--- src/rtl/hamming_uart_link.sv ---
// Full-duplex UART link carrying Hamming(7,4)-protected words of NIBBLES nibbles.
// TX words queue in a small FIFO; RX corrects single-bit errors per codeword and counts them.
module hamming_uart_link #(
  parameter int CLKS_PER_BIT = 16,
  parameter int NIBBLES      = 2,
  parameter int FIFO_DEPTH   = 4
) (
  input  logic                   clk,
  input  logic                   rst_n,
  input  logic                   ena,
  input  logic                   tx_valid,
  input  logic [4*NIBBLES-1:0]   tx_data,
  output logic                   tx_ready,
  output logic                   tx,
  output logic                   tx_busy,
  input  logic                   rx,
  output logic                   rx_valid,
  output logic [4*NIBBLES-1:0]   rx_data,
  output logic                   rx_corrected,
  output logic                   rx_frame_err,
  output logic [7:0]             rx_err_count
);
  localparam int W  = 4 * NIBBLES;
  localparam int CW = $clog2(CLKS_PER_BIT);
  localparam int AW = $clog2(FIFO_DEPTH);
  localparam int NW = (NIBBLES > 1) ? $clog2(NIBBLES) : 1;

  typedef enum logic [1:0] {S_IDLE, S_START, S_DATA, S_STOP} state_t;

  // Codeword bit i is Hamming position i+1: {d3,d2,d1,p3,d0,p2,p1}.
  function automatic logic [6:0] ham_enc(input logic [3:0] d);
    return {d[3], d[2], d[1], d[1] ^ d[2] ^ d[3], d[0], d[0] ^ d[2] ^ d[3], d[0] ^ d[1] ^ d[3]};
  endfunction

  // ---------------- TX word FIFO ----------------
  logic [W-1:0] mem_q [FIFO_DEPTH];
  logic [AW:0]  wr_ptr_q, rd_ptr_q;
  logic         fifo_full, fifo_empty, fifo_push, fifo_pop;

  assign fifo_empty = (wr_ptr_q == rd_ptr_q);
  assign fifo_full  = (wr_ptr_q[AW] != rd_ptr_q[AW]) && (wr_ptr_q[AW-1:0] == rd_ptr_q[AW-1:0]);
  assign fifo_push  = ena && tx_valid && !fifo_full;
  assign tx_ready   = !fifo_full;

  // NOTE: reset is sampled synchronously; all sequential state uses non-blocking assignments.
  always_ff @(posedge clk) begin
    if (!rst_n) begin
      wr_ptr_q <= '0;
      rd_ptr_q <= '0;
    end else begin
      if (fifo_push) wr_ptr_q <= wr_ptr_q + 1'b1;
      if (fifo_pop)  rd_ptr_q <= rd_ptr_q + 1'b1;
    end
  end

  // NOTE: storage is not reset; the pointers alone define which entries are valid.
  always_ff @(posedge clk) begin
    if (fifo_push) mem_q[wr_ptr_q[AW-1:0]] <= tx_data;
  end

  // ---------------- TX FSM ----------------
  state_t          tx_state_q;
  logic [CW-1:0]   tx_cnt_q;
  logic [2:0]      tx_bit_q;
  logic [NW-1:0]   tx_nib_q;
  logic [W-1:0]    tx_word_q;
  logic            tx_q;
  logic            tx_bit_end, tx_last_nib;
  logic [7:0]      tx_byte;

  assign tx_bit_end  = (tx_cnt_q == CW'(CLKS_PER_BIT - 1));
  assign tx_last_nib = (tx_nib_q == NW'(NIBBLES - 1));
  assign tx_byte     = {1'b0, ham_enc(tx_word_q[tx_nib_q*4 +: 4])};
  assign fifo_pop    = ena && !fifo_empty &&
                       ((tx_state_q == S_IDLE) || (tx_state_q == S_STOP && tx_bit_end && tx_last_nib));
  assign tx      = tx_q;
  assign tx_busy = (tx_state_q != S_IDLE) || !fifo_empty;

  always_ff @(posedge clk) begin
    if (!rst_n) begin
      tx_state_q <= S_IDLE;
      tx_cnt_q   <= '0;
      tx_bit_q   <= '0;
      tx_nib_q   <= '0;
      tx_word_q  <= '0;
      tx_q       <= 1'b1;
    end else if (ena) begin
      unique case (tx_state_q)
        S_IDLE: begin
          tx_q     <= 1'b1;
          tx_cnt_q <= '0;
          if (fifo_pop) begin
            tx_word_q  <= mem_q[rd_ptr_q[AW-1:0]];
            tx_nib_q   <= '0;
            tx_state_q <= S_START;
          end
        end
        S_START: begin
          tx_q <= 1'b0;
          if (tx_bit_end) begin
            tx_cnt_q   <= '0;
            tx_bit_q   <= '0;
            tx_state_q <= S_DATA;
          end else tx_cnt_q <= tx_cnt_q + 1'b1;
        end
        S_DATA: begin
          tx_q <= tx_byte[tx_bit_q];
          if (tx_bit_end) begin
            tx_cnt_q <= '0;
            tx_bit_q <= tx_bit_q + 1'b1;
            if (tx_bit_q == 3'd7) tx_state_q <= S_STOP;
          end else tx_cnt_q <= tx_cnt_q + 1'b1;
        end
        S_STOP: begin
          tx_q <= 1'b1;
          if (tx_bit_end) begin
            tx_cnt_q <= '0;
            if (!tx_last_nib) begin
              tx_nib_q   <= tx_nib_q + 1'b1;
              tx_state_q <= S_START;
            end else if (fifo_pop) begin
              tx_word_q  <= mem_q[rd_ptr_q[AW-1:0]];
              tx_nib_q   <= '0;
              tx_state_q <= S_START;
            end else tx_state_q <= S_IDLE;
          end else tx_cnt_q <= tx_cnt_q + 1'b1;
        end
        default: tx_state_q <= S_IDLE;
      endcase
    end
  end

  // ---------------- RX path ----------------
  logic            rx_s1_q, rx_s2_q;
  state_t          rx_state_q;
  logic [CW-1:0]   rx_cnt_q;
  logic [2:0]      rx_bit_q;
  logic [6:0]      rx_shift_q;
  logic [NW-1:0]   rx_nib_q;
  logic [W-1:0]    rx_word_q, rx_word_d, rx_data_q;
  logic            rx_acc_q, rx_valid_q, rx_corr_q, rx_ferr_q;
  logic [7:0]      rx_errs_q;
  logic [2:0]      rx_syn;
  logic [6:0]      rx_fixed;
  logic [3:0]      rx_nib;
  logic            rx_half_end, rx_bit_end, rx_last_nib;

  assign rx_half_end = (rx_cnt_q == CW'(CLKS_PER_BIT / 2 - 1));
  assign rx_bit_end  = (rx_cnt_q == CW'(CLKS_PER_BIT - 1));
  assign rx_last_nib = (rx_nib_q == NW'(NIBBLES - 1));
  assign rx_syn = {rx_shift_q[3] ^ rx_shift_q[4] ^ rx_shift_q[5] ^ rx_shift_q[6],
                   rx_shift_q[1] ^ rx_shift_q[2] ^ rx_shift_q[5] ^ rx_shift_q[6],
                   rx_shift_q[0] ^ rx_shift_q[2] ^ rx_shift_q[4] ^ rx_shift_q[6]};

  // NOTE: every always_comb output gets a default first so no latch is inferred.
  always_comb begin
    rx_fixed = rx_shift_q;
    if (rx_syn != 3'd0) rx_fixed[rx_syn - 3'd1] = ~rx_shift_q[rx_syn - 3'd1];
    rx_nib    = {rx_fixed[6], rx_fixed[5], rx_fixed[4], rx_fixed[2]};
    rx_word_d = rx_word_q;
    rx_word_d[rx_nib_q*4 +: 4] = rx_nib;
  end

  always_ff @(posedge clk) begin
    if (!rst_n) begin
      rx_s1_q <= 1'b1;
      rx_s2_q <= 1'b1;
    end else if (ena) begin
      rx_s1_q <= rx;
      rx_s2_q <= rx_s1_q;
    end
  end

  always_ff @(posedge clk) begin
    if (!rst_n) begin
      rx_state_q <= S_IDLE;
      rx_cnt_q   <= '0;
      rx_bit_q   <= '0;
      rx_shift_q <= '0;
      rx_nib_q   <= '0;
      rx_word_q  <= '0;
      rx_acc_q   <= 1'b0;
      rx_valid_q <= 1'b0;
      rx_data_q  <= '0;
      rx_corr_q  <= 1'b0;
      rx_ferr_q  <= 1'b0;
      rx_errs_q  <= '0;
    end else if (ena) begin
      rx_valid_q <= 1'b0;
      rx_ferr_q  <= 1'b0;
      unique case (rx_state_q)
        S_IDLE: begin
          rx_cnt_q <= '0;
          if (!rx_s2_q) rx_state_q <= S_START;
        end
        S_START: begin
          if (rx_half_end) begin
            rx_cnt_q   <= '0;
            rx_bit_q   <= '0;
            rx_state_q <= rx_s2_q ? S_IDLE : S_DATA;
          end else rx_cnt_q <= rx_cnt_q + 1'b1;
        end
        S_DATA: begin
          if (rx_bit_end) begin
            rx_cnt_q <= '0;
            rx_bit_q <= rx_bit_q + 1'b1;
            if (rx_bit_q != 3'd7) rx_shift_q[rx_bit_q] <= rx_s2_q;
            else                  rx_state_q <= S_STOP;
          end else rx_cnt_q <= rx_cnt_q + 1'b1;
        end
        S_STOP: begin
          if (rx_bit_end) begin
            rx_cnt_q   <= '0;
            rx_state_q <= S_IDLE;
            if (!rx_s2_q) begin
              rx_ferr_q <= 1'b1;
              rx_nib_q  <= '0;
              rx_acc_q  <= 1'b0;
            end else begin
              if (rx_syn != 3'd0 && rx_errs_q != 8'hFF) rx_errs_q <= rx_errs_q + 1'b1;
              rx_word_q <= rx_word_d;
              if (rx_last_nib) begin
                rx_valid_q <= 1'b1;
                rx_data_q  <= rx_word_d;
                rx_corr_q  <= rx_acc_q || (rx_syn != 3'd0);
                rx_acc_q   <= 1'b0;
                rx_nib_q   <= '0;
              end else begin
                rx_acc_q <= rx_acc_q || (rx_syn != 3'd0);
                rx_nib_q <= rx_nib_q + 1'b1;
              end
            end
          end else rx_cnt_q <= rx_cnt_q + 1'b1;
        end
        default: rx_state_q <= S_IDLE;
      endcase
    end
  end

  assign rx_valid     = rx_valid_q;
  assign rx_data      = rx_data_q;
  assign rx_corrected = rx_corr_q;
  assign rx_frame_err = rx_ferr_q;
  assign rx_err_count = rx_errs_q;

endmodule

--- config.mk ---
export PLATFORM = asap7
export DESIGN_NAME = hamming_uart_link
export DESIGN_NICKNAME = d
export VERILOG_FILES = /design/src/rtl/hamming_uart_link.sv
export SDC_FILE = /design/constraint.sdc
export NUM_CORES = 1
export LEC_CHECK = 0
export BUFFER_PORTS_ARGS = -buffer_cell BUFx2_ASAP7_75t_R
export CORE_MARGIN = 1
export CORE_UTILIZATION = 40
export CORNER = TC
export DETAILED_ROUTE_END_ITERATION = 10
export SLEW_MARGIN = 30
export SYNTH_ARGS = -nofsm -noshare
export SYNTH_HDL_FRONTEND = slang
export SYNTH_SLANG_ARGS = --single-unit
--- constraint.sdc ---
# times in ps, capacitances in fF
create_clock -name clk -period 350 [get_ports clk]
set_clock_uncertainty 20 [all_clocks]
set_input_delay 105 -clock clk [delete_from_list [all_inputs] [get_ports clk]]
set_output_delay 105 -clock clk [all_outputs]
set_load 1 [all_outputs]
==> results.json, run 1 <==
{
  "cp_num_buf_inv": 1,
  "root_buffer": "BUFx4",
  "n_antenna_cell": 0,
  "critPathKind": "flop to primary output",
  "ys_seq_area_share_pct": 37.5,
  "stdcell_area_um2": 87.5,
  "clock.fmax_ghz": 2.76,
  "numCtsBuffers": 9,
  "pwr_density_cell_nw_per_um2": 9200,
  "post-route-worst-setup-slack_ps": -12.9,
  "post-route-period-util_pct": 104,
  "drt_iter0_markers": 136,
  "synth_top_area_cell": "DFFHQNx1",
  "synth_ff_type": "DFFHQNx1",
  "critical_path.cell_chain": "XNOR2x2 > OR3x1 > BUFx3",
  "worst_pin_slew_ps": 102,
  "cap_violations": 0,
  "required_ps": 225,
  "synth_top_area_share_pct": 37.5,
  "drt-m2-wl_um": 603,
  "holdWs_ps": 37.8,
  "path_delay_family": "flip-flops",
  "synth_common_cells": "DFFHQNx1, INVx1, AO21x1",
  "final_nets": 693,
  "slew_headroom_pct": 68.1,
  "die_y_um": 16.1,
  "clock_path_buffers": 2,
  "clock-sinks": 102,
  "syn_nets": 641,
  "syn_area_um2": 79.4,
  "grt_pass1_wl_um": 2250,
  "end_kind": "primary output",
  "grt_max_degree": 36,
  "layout-area-overhead-vs-synth_pct": 10.2,
  "placedInstanceArea_um2": 84.8,
  "gp_congestion": 0.528,
  "rsz0062_at_grt": "yes",
  "overflow": 0,
  "startpoint_type": "flop",
  "grt_use_total_pct": 6.49,
  "fin_crit_ps": 363,
  "setup_violations": 2,
  "ys_ff_latch": 102,
  "wl_per_cell_um": 1.72,
  "routed_wl_um": 1350,
  "drc_errors": 0,
  "core_area_um2": 193,
  "dr_wl_m3_um": 632,
  "cp_max_fo": 3,
  "ctsHoldBuffers": 0,
  "clk_latency_ps": 68,
  "synthCells": 628,
  "n_fill_cell": 986,
  "postSynthAreaPerCell_um2": 0.126,
  "cts_tree": "done",
  "synth.top_cells.by_area": "DFFHQNx1, AO21x1, OA211x2",
  "hpwl_um": 989,
  "yosysWarnings": 1,
  "drive_gt1_share_pct": 35.6,
  "dr_wl_m4_um": 90,
  "irDropWorstVdd_mv": 2.69,
  "slew_viol_final": 0,
  "max_stage_delay_ps": 67,
  "post_synth_num_cell_types": 37,
  "hp-class": "input pin to flop",
  "synthMostInstantiatedCell": "DFFHQNx1",
  "start_util_pct": 41.1,
  "rows": 51,
  "path_clk_slew_ps": 33,
  "leakagePower_nw": 85.4,
  "viasPerCell": 6.74,
  "die_w_um": 16.1,
  "num_vias": 5308,
  "antenna_left": 0,
  "finalHoldViolCount": 0,
  "ys_async_sr_fraction_pct": 0,
  "die_area_um2": 259,
  "slowest_stage": "DFFHQNx1",
  "dr.pass1.iters": 3,
  "violations": "negative setup slack",
  "status": "complete, but fails checks",
  "port_buffers": 34,
  "grt_pass1_vias": 4987,
  "io_pins": 35,
  "cts-htree-levels": 3,
  "critical_path_arrival_ps": 238
}
worst reg2reg max path: cells and delay by family, from the launching register on:
kind,cells,stage delay [ps]
AND/OR/NAND/NOR,3,94
XOR/XNOR,2,84
flip-flops,1,76
AO/OA/AOI/OAI,1,38
per-layer routing:
layer / vias to the layer above / GRT usage [%] / part of all wire [%]
M3: 167 / 12.6 / 47
M5: 0 / 1.77 / 2.0
M4: 26 / 1.78 / 6.7
M1: 2239 / - / -
M7: - / 0 / 0
M6: 0 / 0 / 0
M2: 2876 / 15.4 / 45
area by class of cell:
class	instances	area (um^2)	area share [%]
Clock buffer	10	1.04	1.18
Inverter	71	3.11	3.55
Sequential cell	102	29.7	34.0
Clock inverter	6	0.846	0.967
Multi-Input combinational cell	418	43.3	49.5
Tap cell	102	2.97	3.40
Timing Repair Buffer	78	6.47	7.40
sequential cells by signal (all words and copies together) (netlist names), 2 cells and up, named ones only:
| name | count |
|---|---|
| rx_err_count | 8 |
| mem_q | 32 |
| tx_bit_q | 3 |
| rx_bit_q | 3 |
| rx_cnt_q | 4 |
| rd_ptr_q | 3 |
| tx_state_q | 2 |
| tx_word_q | 8 |
| rx_shift_q | 7 |
| rx_state_q | 2 |
| wr_ptr_q | 3 |
| rx_word_q | 4 |
| tx_cnt_q | 4 |
| rx_data | 8 |
path summary, 6_finish.rpt:
check | slack, ps | start | depth (start not counted) | to
setup / recovery | -13 | wr_ptr_q[2] | 3 | tx_ready
hold / removal | 38 | tx_data[3] | 2 | mem_q[1][3]
setup reg to reg | 27 | rx_shift_q[6] | 6 | rx_err_count[0]
hold reg to reg | 45 | rx_s1_q | 2 | rx_s1_q
where the power goes:
group | total (W) | switching [W] | internal (W)
clock | 0.000192 | 0.000129 | 0.0000633
combinational | 0.000187 | 0.0000809 | 0.000106
sequential | 0.000426 | 0.0000257 | 0.000401
stage by stage:
step | power, W | setup TNS (ps) | setup WS (ps) | std cells | util [%]
2_1_floorplan | 0.000603 | 0 | 21.6 | 628 | -
3_3_place_gp | 0.000623 | 0 | 10.2 | 762 | 43.9
3_5_place_dp | 0.000625 | 0 | 6.87 | 762 | 43.9
4_1_cts | 0.000810 | -29.4 | -15.8 | 786 | 45.2
5_1_grt | 0.000831 | -45.6 | -24.0 | 787 | 45.3
6_report | 0.000805 | -24.8 | -12.9 | 787 | 45.3
placed cells by master (no fill, tap or decap), types with 5 or more instances in the layout:
cell	netlist	routed
DFFHQNx1	102	102
INVx1	71	71
AO21x1	64	64
NAND2x1	51	51
BUFx3	7	44
OA211x2	41	41
OA21x2	36	36
AND3x1	33	33
NOR2x1	32	32
BUFx2	26	32
OR3x1	27	27
AND2x2	27	27
XNOR2x2	20	20
OAI21x1	16	16
AOI21x1	12	12
XOR2x2	10	10
AND4x1	10	10
BUFx4	0	9
OR4x1	8	8
OR2x2	5	5
logic make-up after synthesis:
family | synth area share (%)
AO/OA/AOI/OAI | 24.5
AND/OR/NAND/NOR | 23.8
buffers and inverters | 7.95
flip-flops | 37.5
XOR/XNOR | 6.28
timing repair:
item	4_1_cts	5_1_grt
setup buffers	8	1
endpoints found under the setup margin	2	2
gates cloned	0	0
resized for setup	2	0
pin swaps	2	3
No activity file was read; power rests on OpenSTA's default activity.
==> run 2, diff against run 1 <==
==> constraint.sdc (replaced) <==
# times in ps, capacitances in fF
create_clock -name clk -period 330 [get_ports clk]
set_clock_uncertainty 20 [all_clocks]
set_input_delay 99 -clock clk [delete_from_list [all_inputs] [get_ports clk]]
set_output_delay 99 -clock clk [all_outputs]
set_load 1 [all_outputs]
==> results.json, run 2 (same netlist as run 1, synthesis figures left out) <==
{
  "n_antenna_cell": 0,
  "grt_use_total_pct": 6.52,
  "layout-area-overhead-vs-synth_pct": 12.3,
  "clk_latency_ps": 68,
  "root_buffer": "BUFx4",
  "setup_violations": 2,
  "power_w": 0.000902,
  "io_pins": 35,
  "utilization_pct": 46.1,
  "slowest_stage": "DFFHQNx1",
  "antenna_left": 0,
  "rsz0062_at_grt": "yes",
  "drt_iter0_markers": 119,
  "cap_violations": 0,
  "final_cell_mix": "DFFHQNx1, INVx1, AO21x1, BUFx3, NAND2x1",
  "swShare_pct": 27.6,
  "holdWs_ps": 31.1,
  "leakagePower_nw": 88.7,
  "gp_congestion": 0.524,
  "slew_headroom_pct": 68.0,
  "critical_path.cell_chain": "XOR2x2 > OR4x1 > BUFx3",
  "worst_pin_slew_ps": 102,
  "critPathKind": "flop to primary output",
  "clkPwrFrac_pct": 27.7,
  "use_m4_pct": 1.63,
  "die_area_um2": 259,
  "start_util_pct": 41.1,
  "routed_wl_um": 1360,
  "viasPerCell": 6.66,
  "status": "complete, but fails checks",
  "clock_path_buffers": 2,
  "grt_pass1_vias": 5032,
  "required_ps": 211,
  "hp-class": "input pin to flop",
  "dr.pass1.iters": 4,
  "pwr_density_cell_nw_per_um2": 10100,
  "max_stage_delay_ps": 63,
  "grt_max_degree": 33,
  "post-route-period-util_pct": 108,
  "p_switching_w": 0.000249,
  "port_buffers": 34,
  "final_nets": 704,
  "n_fill_cell": 978,
  "end_kind": "primary output",
  "numCtsBuffers": 9,
  "overflow": 0,
  "grt.busiest_layer": "M2",
  "largest_reg_flops": 32,
  "pre_cts_ws_ps": -0.905,
  "slew_viol_final": 0,
  "drc_errors": 0,
  "post-route-worst-setup-slack_ps": -25.7,
  "finalHoldViolCount": 0,
  "layout_commonest_cell": "DFFHQNx1",
  "num_vias": 5311,
  "placedInstanceArea_um2": 86.0,
  "p_int_w": 0.000653,
  "rows": 51,
  "wl_per_cell_um": 1.71,
  "seqPwrFrac_pct": 50.1,
  "cts-htree-levels": 3,
  "irDropWorstVdd_mv": 3.23,
  "drive_gt1_share_pct": 36.6,
  "core_area_um2": 193,
  "die_w_um": 16.1,
  "hpwl_um": 1020,
  "path_clk_slew_ps": 34,
  "path_delay_family": "flip-flops",
  "cts_tree": "done",
  "grt_pass1_wl_um": 2280,
  "cp_num_buf_inv": 1,
  "startpoint_type": "flop",
  "clock.fmax_ghz": 2.81,
  "violations": "negative setup slack",
  "p_comb_share_pct": 22.2,
  "clock-sinks": 102,
  "die_y_um": 16.1,
  "critical_path_arrival_ps": 237,
  "stdcell_area_um2": 89.1,
  "ctsHoldBuffers": 0,
  "cp_max_fo": 3,
  "use_m3_pct": 12.6,
  "m2_usage_pct": 15.9,
  "fin_crit_ps": 356
}
[run 2: changes by cell type in the layout (fill, tap and decap cells not counted), sizes merged]
cell,delta
INV,-2
BUF,+13
[run 2: layout make-up]
| class | count | area (um^2) | area share [%] |
|---|---|---|---|
| well taps | 102 | 2.97 | 3.34 |
| clock buffers | 12 | 1.76 | 1.98 |
| inverters | 71 | 3.11 | 3.48 |
| repair buffers | 89 | 7.52 | 8.44 |
| multi-input cells | 418 | 43.3 | 48.6 |
| flip-flops and latches | 102 | 29.7 | 33.4 |
| clock inverters | 4 | 0.685 | 0.769 |
[run 2: repair_timing]
item                                    CTS  global route
endpoints found under the setup margin    2             8
resized for setup                         2             1
setup buffers                             7             0
gates cloned                              0             0
hold endpoints to repair                  0             0
pin swaps                                 3             4
[run 2: through the flow]
| step | cells | setup TNS, ps |
|---|---|---|
| after floorplan | 628 | 0 |
| after global placement | 775 | -0.469 |
| after detailed placement | 775 | -1.52 |
| after CTS | 798 | -52.8 |
| after global routing | 798 | -66.7 |
| final | 798 | -47.4 |
[run 2: final timing paths]
kind | start | to | slack (ps) | depth (start not counted)
worst max register to register | rx_shift_q[6] | rx_data[7] | 7 | 7
worst min-delay path | tx_data[3] | mem_q[1][3] | 31 | 2
worst min register to register | mem_q[2][7] | mem_q[2][7] | 45 | 2
worst max-delay path | wr_ptr_q[0] | tx_busy | -26 | 3
[run 2: routing by layer]
metal | vias to the layer above | routed length (um)
M5 | 0 | 19
M2 | 2880 | 613
M6 | 0 | 0
M4 | 21 | 68
M7 | - | 0
M3 | 151 | 661
M1 | 2259 | -
[run 2: power groups by stage]
stage	Clock, W	Combinational (W)	Sequential, W
3_5_place_dp	0	0.000196	0.000469
5_1_grt	0.000264	0.000211	0.000454
2_1_floorplan	0	0.000174	0.000466
4_1_cts	0.000254	0.000200	0.000452
3_3_place_gp	0	0.000195	0.000469
6_report	0.000250	0.000200	0.000452
==> run 3, diff against run 2 <==
--- a/config.mk
+++ b/config.mk
@@ -7,9 +7,10 @@
 export LEC_CHECK = 0
 export BUFFER_PORTS_ARGS = -buffer_cell BUFx2_ASAP7_75t_R
 export CORE_MARGIN = 1
-export CORE_UTILIZATION = 40
+export CORE_UTILIZATION = 45
 export CORNER = TC
 export DETAILED_ROUTE_END_ITERATION = 10
+export PLACE_DENSITY = 0.66
 export SLEW_MARGIN = 30
 export SYNTH_ARGS = -nofsm -noshare
 export SYNTH_HDL_FRONTEND = slang
==> results.json, run 3 (same netlist as run 1, synthesis figures left out) <==
{
  "path_clk_slew_ps": 33,
  "post-route-worst-setup-slack_ps": -21.9,
  "grt_pass1_vias": 4945,
  "reg2reg_to": "mem_q[1][7]",
  "drt_iter0_markers": 114,
  "final_cell_mix": "DFFHQNx1, INVx1, AO21x1, BUFx3, NAND2x1",
  "die_w_um": 15.3,
  "num_vias": 5350,
  "layout-area-overhead-vs-synth_pct": 12.1,
  "overflow": 0,
  "grt_max_degree": 33,
  "gp_congestion": 0.541,
  "root_buffer": "BUFx4",
  "status": "complete, but fails checks",
  "viasPerCell": 6.75,
  "wl_per_cell_um": 1.66,
  "worst_pin_slew_ps": 103,
  "start_util_pct": 46.3,
  "setup_tns_ps": -40.6,
  "cp_max_fo": 3,
  "required_ps": 211,
  "startpoint_type": "flop",
  "cts_tree": "done",
  "die_area_um2": 234,
  "crit_path_end": "tx_busy",
  "max_stage_delay_ps": 60,
  "numCtsBuffers": 9,
  "end_kind": "primary output",
  "cts-htree-levels": 3,
  "cp_num_cells": 3,
  "clock_path_buffers": 2,
  "worstSetupStartpoint": "rd_ptr_q[0]",
  "critical_path.cell_chain": "XOR2x2 > OR4x1 > BUFx3",
  "rrSetupSlack_ps": 10,
  "n_fill_cell": 876,
  "grt_pass1_wl_um": 2210,
  "cp_num_buf_inv": 1,
  "die_y_um": 15.3,
  "rsz0062_at_grt": "yes",
  "drive_gt1_share_pct": 36.9,
  "finalHoldViolCount": 0,
  "core_area_um2": 171,
  "grt_use_total_pct": 7.13,
  "utilization_pct": 51.9,
  "fin_crit_ps": 352,
  "leakagePower_nw": 88.6,
  "dr.pass1.iters": 3,
  "post-route-period-util_pct": 107,
  "port_buffers": 34,
  "slowest_stage": "DFFHQNx1",
  "cap_violations": 0,
  "critPathKind": "flop to primary output",
  "multiInputGateArea_um2": 43.4,
  "largest_reg_flops": 32,
  "critical_path_arrival_ps": 233,
  "slew_viol_final": 0,
  "clock.fmax_ghz": 2.84,
  "rr_worst_depth": 8,
  "hp-class": "input pin to flop",
  "layout_commonest_cell": "DFFHQNx1",
  "pwr_density_cell_nw_per_um2": 9730,
  "setup_violations": 2,
  "r2r-start": "wr_ptr_q[0]",
  "clk_latency_ps": 68,
  "violations": "negative setup slack",
  "power_w": 0.000866,
  "rows": 48,
  "hpwl_um": 982,
  "antenna_left": 0,
  "n_antenna_cell": 0,
  "irDropWorstVdd_mv": 3.40,
  "io_pins": 35,
  "register_area_um2": 29.7,
  "slew_headroom_pct": 67.8,
  "pre_cts_ws_ps": 0.714,
  "routed_wl_um": 1320,
  "drc_errors": 0,
  "final_nets": 705,
  "path_delay_family": "flip-flops",
  "ctsHoldBuffers": 0,
  "clock-sinks": 102
}
[run 3: cell types whose count changed in the layout (fill, tap and decap cells not counted), sizes merged]
cell / previous run / this run
CKINVDC: 1 / 2
[run 3: repair_timing]
action | CTS | global route
endpoints found under the setup margin | 2 | 3
hold endpoints to repair | 0 | 0
gates resized for setup | 2 | 3
setup buffers | 6 | 1
pin swaps | 3 | 4
[run 3: worst min-delay path by stage]
stage / startpoint / end / slack (ps) / cells past startpoint
after floorplan: tx_word_q[2] / tx_word_q[2] / 43 / 2
after global placement: tx_word_q[2] / tx_word_q[2] / 45 / 2
after detailed placement: tx_word_q[2] / tx_word_q[2] / 45 / 2
after CTS: tx_data[4] / mem_q[0][4] / 29 / 2
after global routing: tx_data[4] / mem_q[0][4] / 26 / 2
final: tx_data[4] / mem_q[0][4] / 32 / 2
[run 3: power breakdown]
part,internal [W],switching (W)
Combinational,0.000114,0.0000857
Sequential,0.000425,0.0000270
Clock,0.0000787,0.000135
[run 3: final cells by class]
class	instances	share of cell area (%)
Clock inverter	5	1.10
Inverter	71	3.49
Timing Repair Buffer	90	8.72
Clock buffer	11	1.39
Sequential cell	102	33.4
Tap cell	96	3.15
Multi-Input combinational cell	418	48.7
[run 3: worst register-to-register path, stage by stage (launching register included)]
cell and delay, ps:
DFFHQNx1 61, XOR2x2 43, OR3x1 24, BUFx3 20, BUFx3 17, AND4x1 49
AND2x6 42, NOR2x1 20, AO21x1 23
[run 3: metrics by stage]
step	std cells	hold WS, ps	area, um^2
finish	793	31.9	89.0
global route	793	25.8	89.0
CTS	792	29.0	88.8
detailed placement	770	44.7	86.0
global placement	770	45.0	86.0
floorplan	628	43.0	79.4
[run 3: routing by layer]
metal  track usage [%]  wire length, um
M2                17.2              586
M3                13.9              622
M4                2.10               86
M5                1.50               22
M6                   0                0
M7                   0                0
